===== config.mk =====
export PLATFORM = ihp-sg13g2
export DESIGN_NAME = sn74138_scan_driver
export DESIGN_NICKNAME = d
export VERILOG_FILES = /design/src/rtl/sn74138_scan_driver.sv
export SDC_FILE = /design/constraint.sdc
export NUM_CORES = 1
export LEC_CHECK = 0
export ABC_AREA = 1
export BUFFER_PORTS_ARGS = -buffer_cell sg13g2_buf_2
export CAP_MARGIN = 10
export CELL_PAD_IN_SITES_DETAIL_PLACEMENT = 0
export CELL_PAD_IN_SITES_GLOBAL_PLACEMENT = 2
export CORE_MARGIN = 20
export CORE_UTILIZATION = 37
export CTS_CLUSTER_DIAMETER = 40
export CTS_CLUSTER_SIZE = 8
export DETAILED_ROUTE_END_ITERATION = 16
export PLACE_DENSITY_LB_ADDON = 0.1
export RECOVER_POWER = 100
export SETUP_SLACK_MARGIN = 0.15
export SLEW_MARGIN = 40
export SYNTH_ARGS = -nofsm -noshare
export SYNTH_HDL_FRONTEND = slang
export SYNTH_SLANG_ARGS = --single-unit

===== constraint.sdc =====
create_clock -name clk -period 2.75 [get_ports clk]
set_input_delay 0.1375 -clock clk [delete_from_list [all_inputs] [get_ports clk]]
set_output_delay 0.1375 -clock clk [all_outputs]
set_load 0.1 [all_outputs]

===== src/rtl/sn74138_scan_driver.sv =====
// Scan sequencer for an SN74138 decoder: steps select codes 0..LAST_CODE with a blanking gap so
// the select never moves while the decoder is enabled. Optional SCAN_HOLD_EN adds a 'hold' input.
module sn74138_scan_driver #(
  parameter int DWELL     = 50,
  parameter int BLANK     = 2,
  parameter int LAST_CODE = 7
) (
  input  logic       clk,
  input  logic       reset,
  input  logic       start,
  input  logic       abort,
  input  logic       loop_en,
  output logic [2:0] dec_en,
  output logic [2:0] dec_in,
  output logic       code_vld,
  output logic       busy,
  output logic       done
`ifdef SCAN_HOLD_EN
  ,
  input  logic       hold
`endif
);

  localparam int CNT_MAX = (DWELL > BLANK) ? DWELL : BLANK;
  localparam int CNT_W   = $clog2(CNT_MAX + 1);

  localparam logic [2:0]       EN_ON      = 3'b100;
  localparam logic [2:0]       EN_OFF     = 3'b011;
  localparam logic [2:0]       LAST_SEL   = 3'(LAST_CODE);
  localparam logic [CNT_W-1:0] DWELL_LAST = CNT_W'(DWELL - 1);
  localparam logic [CNT_W-1:0] BLANK_LAST = (BLANK > 0) ? CNT_W'(BLANK - 1) : '0;

  typedef enum logic [1:0] {
    ST_IDLE,
    ST_BLANK,
    ST_DWELL,
    ST_DONE
  } state_t;

  state_t           state;
  logic [CNT_W-1:0] cnt;
  logic             frozen;

`ifdef SCAN_HOLD_EN
  assign frozen = hold && ((state == ST_BLANK) || (state == ST_DWELL));
`else
  assign frozen = 1'b0;
`endif

  always_ff @(posedge clk) begin
    if (reset) begin
      state    <= ST_IDLE;
      cnt      <= '0;
      dec_en   <= EN_OFF;
      dec_in   <= 3'b000;
      code_vld <= 1'b0;
      busy     <= 1'b0;
      done     <= 1'b0;
    end else if (abort) begin
      // dec_in deliberately keeps the last code on abort
      state    <= ST_IDLE;
      cnt      <= '0;
      dec_en   <= EN_OFF;
      code_vld <= 1'b0;
      busy     <= 1'b0;
      done     <= 1'b0;
    end else if (!frozen) begin
      case (state)
        ST_IDLE: begin
          done <= 1'b0;
          if (start) begin
            cnt    <= '0;
            dec_in <= 3'b000;
            busy   <= 1'b1;
            if (BLANK > 0) begin
              state <= ST_BLANK;
            end else begin
              state    <= ST_DWELL;
              dec_en   <= EN_ON;
              code_vld <= 1'b1;
            end
          end
        end

        ST_BLANK: begin
          if (cnt == BLANK_LAST) begin
            cnt      <= '0;
            state    <= ST_DWELL;
            dec_en   <= EN_ON;
            code_vld <= 1'b1;
          end else begin
            cnt <= cnt + 1'b1;
          end
        end

        ST_DWELL: begin
          if (cnt == DWELL_LAST) begin
            cnt <= '0;
            if ((dec_in < LAST_SEL) || loop_en) begin
              // select only moves on this edge, as the decoder turns off (or between dwells when BLANK==0)
              dec_in <= (dec_in < LAST_SEL) ? dec_in + 3'd1 : 3'd0;
              if (BLANK > 0) begin
                state    <= ST_BLANK;
                dec_en   <= EN_OFF;
                code_vld <= 1'b0;
              end else begin
                state <= ST_DWELL;
              end
            end else begin
              state    <= ST_DONE;
              dec_en   <= EN_OFF;
              code_vld <= 1'b0;
              busy     <= 1'b0;
              done     <= 1'b1;
            end
          end else begin
            cnt <= cnt + 1'b1;
          end
        end

        ST_DONE: begin
          done  <= 1'b0;
          state <= ST_IDLE;
        end

        default: begin
          state    <= ST_IDLE;
          cnt      <= '0;
          dec_en   <= EN_OFF;
          code_vld <= 1'b0;
          busy     <= 1'b0;
          done     <= 1'b0;
        end
      endcase
    end
  end

endmodule


==> flow_summary.toml, run 1 <==
[outcome]
run_status = "completed"

[clock_network]
cts.repair_timing.setup_buffer_count = 0
htree_num_levels = 2
ctsHoldBuffers = 0
ctsLongestPathBuffers = 2
cts_made_buffers = 5
clkLatencyLatePin_ps = 180
cts_root_buf = "sg13g2_buf_2"
clkSinkCount = 15
post_cts_resize_count = 0
path_clk_slew_ps = 50
cts_tree = "built"

[logic_synthesis]
ys_warn_count = 1
synthFlopType = "sg13g2_dfrbpq_1"
synth.distinct_cells = 20
seq_cells_post_synth = 15
postSynthAreaPerCell_um2 = 13.42
synth_seq_area_share = 0.4525
synth_cells = 121
synthesis.area_um2 = 1624

[timing]
rsz0062_at_grt = "no"
hold_viol = 0
worst_hold_slack_ps = 153.5
final-max-slew-violation-count = 0
share_of_the_clock_period_used_by_the_worst_path_after_layout = 0.4128
finalSetupTns_ps = 0
worst_slew_pin_slew_ps = 422.2
fanout_violations = 0
finClkSkew_ps = 5.380
worst_slew_margin_rel = 0.8316
final.min_clock_period_ps = 1135
max_freq_ghz = 0.8809
final-setup-viol-count = 0

[routing]
detail_route.wl_per_cell_um = 18.06
drt.antenna.violating_nets = 0
drtPass1Iterations = 4
route.final.wire_length_mm = 2.781
count_of_unresolved_drc_violations_after_routing = 0
routed-via-count = 778
drt_iter0_markers = 41
routed_via_density = 5.052

[worst_setup_path]
cp-start-kind = "register"
crit_arrival_ps = 1200
timing.critical_path.cells = "inv_1 > nor2_1 > nand3_1 > nand2_1 > nand2_1 > nor3_1 > nor2_1 > nor2_1"
critPathSlowestCell = "sg13g2_dfrbpq_1"
endpoint_kind = "register"
critical_path_rt_ps = 2810
cpMostUsedCell = "sg13g2_nor2_1"
criticalPathCategory = "reg2reg"
reg2regPathDepth = 8
reg2reg_setup_slack_ps = 1610
critical_path.reg2reg.startpoint = "cnt[0]"
critPathMaxFanout = 6
max_stage_delay_ps = 210
rr_endpoint = "dec_in[0]"

[placement]
hpwlAfterDp_mm = 2.301
dpl-instance-area_um2 = 1843
portBuffers = 13
global_placement_routability_congestion = 0.4679
placed_cells_incl_taps = 148

[floorplan]
n_tap_cell = 0
initial_utilization = 0.4083
core_region_area_um2 = 3977
io_pins = 14
dieArea_um2 = 11290
die_width_um = 106.3
core.rowCount = 16
dieHeight_um = 106.3

[cells_and_area]
n_antenna_cell = 0
layout.area.seq_um2 = 734.8
instances_no_fill = 154
finalInstanceArea_um2 = 1847
multi_input_comb_area_um2 = 742.1
fin_nets = 160
nFillCells = 264
area_delta_synth_final_pct = 13.74
final_layout_size_suffix_gt1_frac = 0.09091

[grt]
grt-ovfl-total = 0
grt_first_pass_wirelength_mm = 4.701
grt_antenna_before_repair = 0
maximum_number_of_pins_on_one_net_before_global_route_repair = 7
grt_pass1_vias = 812
global_route.usage.total = 0.03950

[min_path]
holdPathEnd = "cnt[0]"
min_delay_path_depth = 4
start_point_of_the_worst_hold_path = "reset"
holdCritPathClass = "in2reg"

[pwr]
total_power_mw = 0.4203
power_per_cell_area_nw_per_um2 = 227.6
cellLeakagePower_nw = 133.3
power.ir.vdd_worst_v = 0.001344

[run]
maximum_capacitance_violations = 0
-- layout make-up --
cell class / instances / area share
Inverter: 16 / 0.05108
Tie cell: 15 / 0.05894
Sequential cell: 15 / 0.3978
Clock buffer: 5 / 0.02456
Clock inverter: 1 / 0.002947
Multi-Input combinational cell: 87 / 0.4018
Timing Repair Buffer: 15 / 0.06287
-- worst max path at each step --
stage,depth (start not counted),to,from
2_1_floorplan,6,dec_in[0],dec_in[0]
3_3_place_gp,8,dec_in[0],cnt[0]
3_5_place_dp,9,dec_in[0],state[1]
4_1_cts,9,state[1],state[1]
5_1_grt,8,dec_en[2],cnt[0]
6_report,8,dec_in[0],cnt[0]
-- per-layer routing --
metal	routed length, um	vias to the layer above	track usage
Metal4	79	0	0
Metal2	1369	326	0.09666
Metal5	0	-	0
Metal3	1332	10	0.06517
Metal1	-	442	-
-- critical path: cells and delay by family (launching register included) --
| kind | cells | cell delay, ps |
|---|---|---|
| DFF | 1 | 210 |
| and+or+nand+nor | 7 | 730 |
| buffers and inverters | 1 | 60 |
-- logic make-up after synthesis --
group	after synthesis	share of synthesized area
other	1	0.004469
AO/OA/AOI/OAI	16	0.09048
buffers and inverters	18	0.07039
flip-flops	15	0.4525
XOR/XNOR	4	0.03576
AND/OR/NAND/NOR	67	0.3464
-- power breakdown --
part / internal (mW) / total, mW / switching, mW
logic: 0.00880 / 0.0367 / 0.0278
registers: 0.296 / 0.298 / 0.00155
clock network: 0.0370 / 0.0861 / 0.0490
total: 0.342 / 0.420 / 0.0784
-- per-stage QoR --
| step | worst slack [ps] | utilization |
|---|---|---|
| after global placement | 1733 | 0.4635 |
| after global routing | 1431 | 0.4644 |
| after floorplan | 1533 | - |
| final | 1615 | 0.4644 |
| after CTS | 1690 | 0.4763 |
| after detailed placement | 1712 | 0.4635 |
-- cell usage in the layout (no fill, tap or decap), types with 3 or more instances in the layout --
| cell type | count |
|---|---|
| sg13g2_dfrbpq_1 | 15 |
| sg13g2_o21ai_1 | 5 |
| sg13g2_nor3_1 | 6 |
| sg13g2_nand3_1 | 8 |
| sg13g2_nor2_1 | 18 |
| sg13g2_inv_1 | 15 |
| sg13g2_a21oi_1 | 10 |
| sg13g2_buf_1 | 11 |
| sg13g2_nand2_1 | 27 |
| sg13g2_nor2b_1 | 3 |
| sg13g2_buf_2 | 9 |
| sg13g2_tiehi | 15 |
-- registers in the layout, summed over array words and instances, names as in the netlist --
register	cells
cnt	6
done	1
dec_in	3
dec_en	2
busy	1
state	2
-- Yosys cell counts (3+ instances only) --
library cell,n,area (um2)
sg13g2_a21oi_1,10,90.72
sg13g2_dfrbpq_1,15,734.8
sg13g2_inv_1,13,70.76
sg13g2_nand2_1,24,174.2
sg13g2_nand2_2,3,32.66
sg13g2_nand3_1,8,72.58
sg13g2_nor2_1,16,116.1
sg13g2_nor2_2,4,43.55
sg13g2_nor2b_1,3,27.22
sg13g2_nor3_1,5,45.36
sg13g2_o21ai_1,5,45.36
(Power assumes the default switching activity.)
==> run 2: changes to the inputs <==
--- a/config.mk
+++ b/config.mk
@@ -11,7 +11,7 @@
 export CELL_PAD_IN_SITES_DETAIL_PLACEMENT = 0
 export CELL_PAD_IN_SITES_GLOBAL_PLACEMENT = 2
 export CORE_MARGIN = 20
-export CORE_UTILIZATION = 37
+export CORE_UTILIZATION = 31
 export CTS_CLUSTER_DIAMETER = 40
 export CTS_CLUSTER_SIZE = 8
 export DETAILED_ROUTE_END_ITERATION = 16
==> constraint.sdc (replaced) <==
create_clock -name clk -period 1 [get_ports clk]
set_input_delay 0.05 -clock clk [delete_from_list [all_inputs] [get_ports clk]]
set_output_delay 0.05 -clock clk [all_outputs]
set_load 0.1 [all_outputs]
==> run 2 against run 1 <==
Combinational power rose to 3.2 times the previous value; critical path type unchanged; highest routed layer unchanged; wire length rose by 13%; design area rose by 15%; clock power rose to 3.8 times the previous value; die area rose by 12%; critical path depth fell by 1; maximum frequency rose by 22%; clock-buffer cell count did not move; global-route usage fell by 0.32 points; sequential cell count did not move.
==> flow_summary.toml, run 2 (synthesis gave the netlist of run 1 again) <==
[outcome]
run_status = "completed"

[floorplan]
core_region_area_um2 = 4899
dieHeight_um = 112.4
core.rowCount = 18
n_tap_cell = 0
dieArea_um2 = 12630
io_pins = 14
die_width_um = 112.4
initial_utilization = 0.3315

[grt]
maximum_number_of_pins_on_one_net_before_global_route_repair = 9
grt_first_pass_wirelength_mm = 4.910
grt_antenna_before_repair = 0
global_route.usage.total = 0.03626
grt-ovfl-total = 0
grt_pass1_vias = 887

[cells_and_area]
fin_nets = 178
instances_no_fill = 172
n_antenna_cell = 0
mostFrequentLayoutCell = "sg13g2_buf_1"
area_delta_synth_final_pct = 30.50
reg_top3 = "cnt (6), dec_in (3)"
layout.cells.most_common_list = "25 x sg13g2_buf_1, 19 x sg13g2_nand2_1, 15 x sg13g2_tiehi, 14 x sg13g2_inv_1, 13 x sg13g2_nor2_1"
final_layout_size_suffix_gt1_frac = 0.2733
nFillCells = 335
largest_register_ffs = 6
finalInstanceArea_um2 = 2119
max_flop_register = "cnt"

[clock_network]
cts_tree = "built"
cts_root_buf = "sg13g2_buf_4"
htree_num_levels = 2
clkSinkCount = 15
ctsLongestPathBuffers = 2
cts_made_buffers = 5
ctsHoldBuffers = 0
path_clk_slew_ps = 30
clkLatencyLatePin_ps = 180

[placement]
global_placement_routability_congestion = 0.4654
place_ws_ps = 22.73
dpl-instance-area_um2 = 1885
portBuffers = 13
placed_cells_incl_taps = 153
hpwlAfterDp_mm = 2.429

[worst_setup_path]
reg2regPathDepth = 7
cpMostUsedCell = "sg13g2_nand2_1"
cp-start-kind = "register"
critPathSlowestCell = "sg13g2_dfrbpq_2"
crit_arrival_ps = 990
timing.critical_path.cells = "buf_2 > nand2_1 > nor3_2 > nand2_1 > xnor2_1 > nand2_2 > a21oi_1"
max_stage_delay_ps = 200
endpoint_kind = "register"
critPathMaxFanout = 2
criticalPathCategory = "reg2reg"
critical_path_rt_ps = 1060

[routing]
drtPass1Iterations = 4
metal4RoutedLength_um = 30
count_of_unresolved_drc_violations_after_routing = 0
drt.antenna.violating_nets = 0
drt-metal2-wl_mm = 1.667
routed-via-count = 865
routed_via_density = 5.029
drt_iter0_markers = 72
route.final.wire_length_mm = 3.140
detail_route.wl_per_cell_um = 18.26
wl_metal3_mm = 1.441

[timing]
share_of_the_clock_period_used_by_the_worst_path_after_layout = 0.9308
final-max-slew-violation-count = 0
max_freq_ghz = 1.074
worst_hold_slack_ps = 90.63
worst_slack_ps = 69.16
final-setup-viol-count = 0
rsz0062_at_grt = "yes"
fanout_violations = 0
final.min_clock_period_ps = 930.8
finClkSkew_ps = 2.263
worst_slew_pin_slew_ps = 421.6
worst_slew_margin_rel = 0.8318
hold_viol = 0

[min_path]
holdCritPathClass = "in2reg"
min_delay_path_depth = 4

[pwr]
cellLeakagePower_nw = 177.2
power.ir.vdd_worst_v = 0.004401
power_per_cell_area_nw_per_um2 = 597.4
total_power_mw = 1.266

[run]
maximum_capacitance_violations = 0
==> run 2: cell count changes in the layout (fill, tap and decap cells not counted), moves of 3 or more <==
| cell | before | now |
|---|---|---|
| sg13g2_dfrbpq_1 | 15 | 6 |
| sg13g2_buf_4 | 0 | 5 |
| sg13g2_nand2_1 | 27 | 19 |
| sg13g2_nor3_1 | 6 | 3 |
| sg13g2_buf_1 | 11 | 25 |
| sg13g2_nor3_2 | 1 | 4 |
| sg13g2_nand2_2 | 0 | 8 |
| sg13g2_dfrbpq_2 | 0 | 9 |
| sg13g2_a21oi_1 | 10 | 7 |
| sg13g2_nor2_2 | 2 | 7 |
| sg13g2_a21oi_2 | 0 | 3 |
| sg13g2_nor2_1 | 18 | 13 |
==> run 2: metrics by stage <==
stage / utilization / TNS (ps)
floorplan: - / 0
global placement: 0.3848 / 0
detailed placement: 0.3848 / 0
CTS: 0.4215 / 0
global route: 0.4326 / -36.55
finish: 0.4326 / 0
==> run 2: what timing repair did <==
action | CTS | global route
pin swaps | 6 | 7
setup endpoints to repair | 15 | 15
resized for setup | 8 | 15
setup buffers | 11 | 2
==> run 2: final timing paths <==
kind,to,start,slack (ps)
worst max-delay path,cnt[5],cnt[0],70
worst min-delay path,dec_in[1],reset,90
worst max register to register,cnt[5],cnt[0],70
worst min register to register,dec_en[2],dec_en[2],300
==> run 2: worst max-delay path: cells and delay by family, from the launching register on <==
kind	cells	cell delay, ps
AO/OA/AOI/OAI	1	70
buffers and inverters	1	90
XOR/XNOR	1	110
flip-flops	1	200
AND/OR/NAND/NOR	4	350
==> run 2: layout make-up <==
type	count	area (um2)	area share
Sequential cell	15	751.2	0.3545
Clock inverter	1	5.443	0.002568
Tie cell	15	108.9	0.05137
Multi-Input combinational cell	87	827.4	0.3904
Timing Repair Buffer	33	254.0	0.1199
Inverter	16	99.79	0.04709
Clock buffer	5	72.58	0.03425
==> run 2: metal layers <==
| metal | vias to the layer above | track usage | part of all wire |
|---|---|---|---|
| Metal1 | 480 | - | - |
| Metal2 | 379 | 0.08518 | 0.53 |
| Metal3 | 6 | 0.06261 | 0.46 |
| Metal4 | 0 | 0 | 0.0096 |
| Metal5 | - | 0 | 0 |
==> run 2: report_power, final <==
part	switching (mW)	internal [mW]
combinational	0.0863	0.0319
sequential	0.00453	0.819
clock	0.138	0.186
==> run 3: changes to the inputs <==
--- a/config.mk
+++ b/config.mk
@@ -11,7 +11,7 @@
 export CELL_PAD_IN_SITES_DETAIL_PLACEMENT = 0
 export CELL_PAD_IN_SITES_GLOBAL_PLACEMENT = 2
 export CORE_MARGIN = 20
-export CORE_UTILIZATION = 31
+export CORE_UTILIZATION = 37
 export CTS_CLUSTER_DIAMETER = 40
 export CTS_CLUSTER_SIZE = 8
 export DETAILED_ROUTE_END_ITERATION = 16
==> constraint.sdc (replaced) <==
create_clock -name clk -period 1.1 [get_ports clk]
set_input_delay 0.055 -clock clk [delete_from_list [all_inputs] [get_ports clk]]
set_output_delay 0.055 -clock clk [all_outputs]
set_load 0.1 [all_outputs]
==> run 3 against run 2 <==
Clock-buffer cell count unchanged; maximum frequency decreased by 5.2%; global-route usage increased by 0.26 points; clock skew grew 5.9 ps; clock power is 32% lower; non-clock buffer count fell by 4; sequential power shrank 9.6%; largest cell class unchanged; largest power group unchanged.
==> flow_summary.toml, run 3 (synthesis gave the netlist of run 1 again) <==
[timing]
final-max-slew-violation-count = 0
fanout_violations = 0
finalSetupTns_ps = 0
rsz0062_at_grt = "yes"
finClkSkew_ps = 8.209
hold_viol = 0
final.min_clock_period_ps = 982.0
worst_slew_margin_rel = 0.8304
max_freq_ghz = 1.018
share_of_the_clock_period_used_by_the_worst_path_after_layout = 0.8927
worst_hold_slack_ps = 68.66
worst_slack_ps = 118.0
final-setup-viol-count = 0
worst_slew_pin_slew_ps = 425.2

[cells_and_area]
area_delta_synth_final_pct = 24.25
layout.area.seq_um2 = 749.3
max_flop_register = "cnt"
layout.cells.most_common_list = "22 x sg13g2_nand2_1, 21 x sg13g2_buf_1, 16 x sg13g2_nor2_1, 15 x sg13g2_inv_1, 15 x sg13g2_tiehi"
multi_input_comb_area_um2 = 792.9
final_layout_size_suffix_gt1_frac = 0.2202
nFillCells = 269
mostFrequentLayoutCell = "sg13g2_nand2_1"
instances_no_fill = 168
largest_register_ffs = 6
reg_top3 = "cnt (6), dec_in (3)"
n_antenna_cell = 0
fin_nets = 174

[grt]
grt_pass1_vias = 803
grt_antenna_before_repair = 0
grt-ovfl-total = 0
maximum_number_of_pins_on_one_net_before_global_route_repair = 9
grt_first_pass_wirelength_mm = 4.572
global_route.usage.total = 0.03884

[clock_network]
htree_num_levels = 2
ctsLongestPathBuffers = 2
ctsHoldBuffers = 0
cts_root_buf = "sg13g2_buf_2"
clkSinkCount = 15
cts_made_buffers = 5
path_clk_slew_ps = 60
clkLatencyLatePin_ps = 190
cts_tree = "built"

[routing]
top_layer = "Metal4"
route.final.wire_length_mm = 2.934
routed_via_density = 4.869
wl_metal3_mm = 1.359
detail_route.wl_per_cell_um = 17.46
drt_iter0_markers = 20
count_of_unresolved_drc_violations_after_routing = 0
drt-metal2-wl_mm = 1.565
routed-via-count = 818
drtPass1Iterations = 4
drt.antenna.violating_nets = 0
metal4RoutedLength_um = 10

[placement]
place_ws_ps = 83.66
portBuffers = 13
hpwlAfterDp_mm = 2.221
global_placement_routability_congestion = 0.4679
placed_cells_incl_taps = 148

[worst_setup_path]
worstPathBufferInverterCount = 4
max_stage_delay_ps = 220
endpoint_kind = "register"
critPathMaxFanout = 4
critical_path.reg2reg.startpoint = "cnt[1]"
critPathSlowestCell = "sg13g2_dfrbpq_2"
cpMostUsedCell = "sg13g2_buf_1"
cp_top_family = "buffers and inverters"
cp-start-kind = "register"
criticalPathCategory = "reg2reg"
timing.critical_path.cells = "nor2_2 > nand3_1 > buf_2 > buf_1 > buf_1 > inv_1 > nand2_1 > a21oi_1"
reg2regPathDepth = 8
reg2reg_setup_slack_ps = 120
rr_endpoint = "done"
crit_arrival_ps = 1040
critical_path_rt_ps = 1160

[floorplan]
die_width_um = 106.3
core_region_area_um2 = 3977
dieHeight_um = 106.3
initial_utilization = 0.4083
dieArea_um2 = 11290
n_tap_cell = 0
io_pins = 14
core.rowCount = 16

[pwr]
power.ir.vdd_worst_v = 0.002547
cellLeakagePower_nw = 123.5
power_per_cell_area_nw_per_um2 = 528.4
total_power_mw = 1.066

[min_path]
min_delay_path_depth = 4
holdPathEnd = "cnt[0]"
holdCritPathClass = "in2reg"
start_point_of_the_worst_hold_path = "reset"

[outcome]
run_status = "completed"

[run]
maximum_capacitance_violations = 0
==> run 3: cell type report <==
class                      instances  area share
tie                               15     0.05396
timing repair buffer              29      0.1115
sequential                        15      0.3714
inverter                          16     0.04496
clock inverter                     1    0.002698
multi-input combinational         87      0.3930
clock buffer                       5     0.02248
==> run 3: stage by stage <==
step | utilization | instance area, um2
6_report | 0.5073 | 2018
3_5_place_dp | 0.4649 | 1849
4_1_cts | 0.4904 | 1950
5_1_grt | 0.5073 | 2018
2_1_floorplan | - | 1731
3_3_place_gp | 0.4649 | 1849
==> run 3: routing by layer <==
| layer | track usage | vias up |
|---|---|---|
| Metal1 | - | 471 |
| Metal5 | 0 | - |
| Metal2 | 0.08963 | 345 |
| Metal3 | 0.06814 | 2 |
| Metal4 | 0 | 0 |
==> run 3: worst min-delay path, stage by stage <==
cell	delay, ps
sg13g2_buf_2	60
sg13g2_nor2_1	40
sg13g2_o21ai_1	40
sg13g2_a21oi_1	30
==> run 3: timing repair <==
action / in CTS / in global routing
setup buffers: 5 / 9
pin swaps: 1 / 6
gates resized for setup: 6 / 10
setup endpoints to repair: 9 / 14
==> run 3: worst max-delay path by stage <==
stage,depth (start not counted),to,start,slack [ps]
2_1_floorplan,6,dec_in[0],dec_in[0],100
3_3_place_gp,8,dec_in[2],cnt[0],50
3_5_place_dp,8,dec_in[2],cnt[0],80
4_1_cts,8,dec_in[2],cnt[4],140
5_1_grt,8,state[1],cnt[0],20
6_report,8,done,cnt[1],120
==> run 3: report_power, final <==
part | total, mW | internal [mW] | switching [mW]
sequential | 0.745 | 0.741 | 0.00360
combinational | 0.100 | 0.0269 | 0.0732
clock | 0.221 | 0.0926 | 0.129
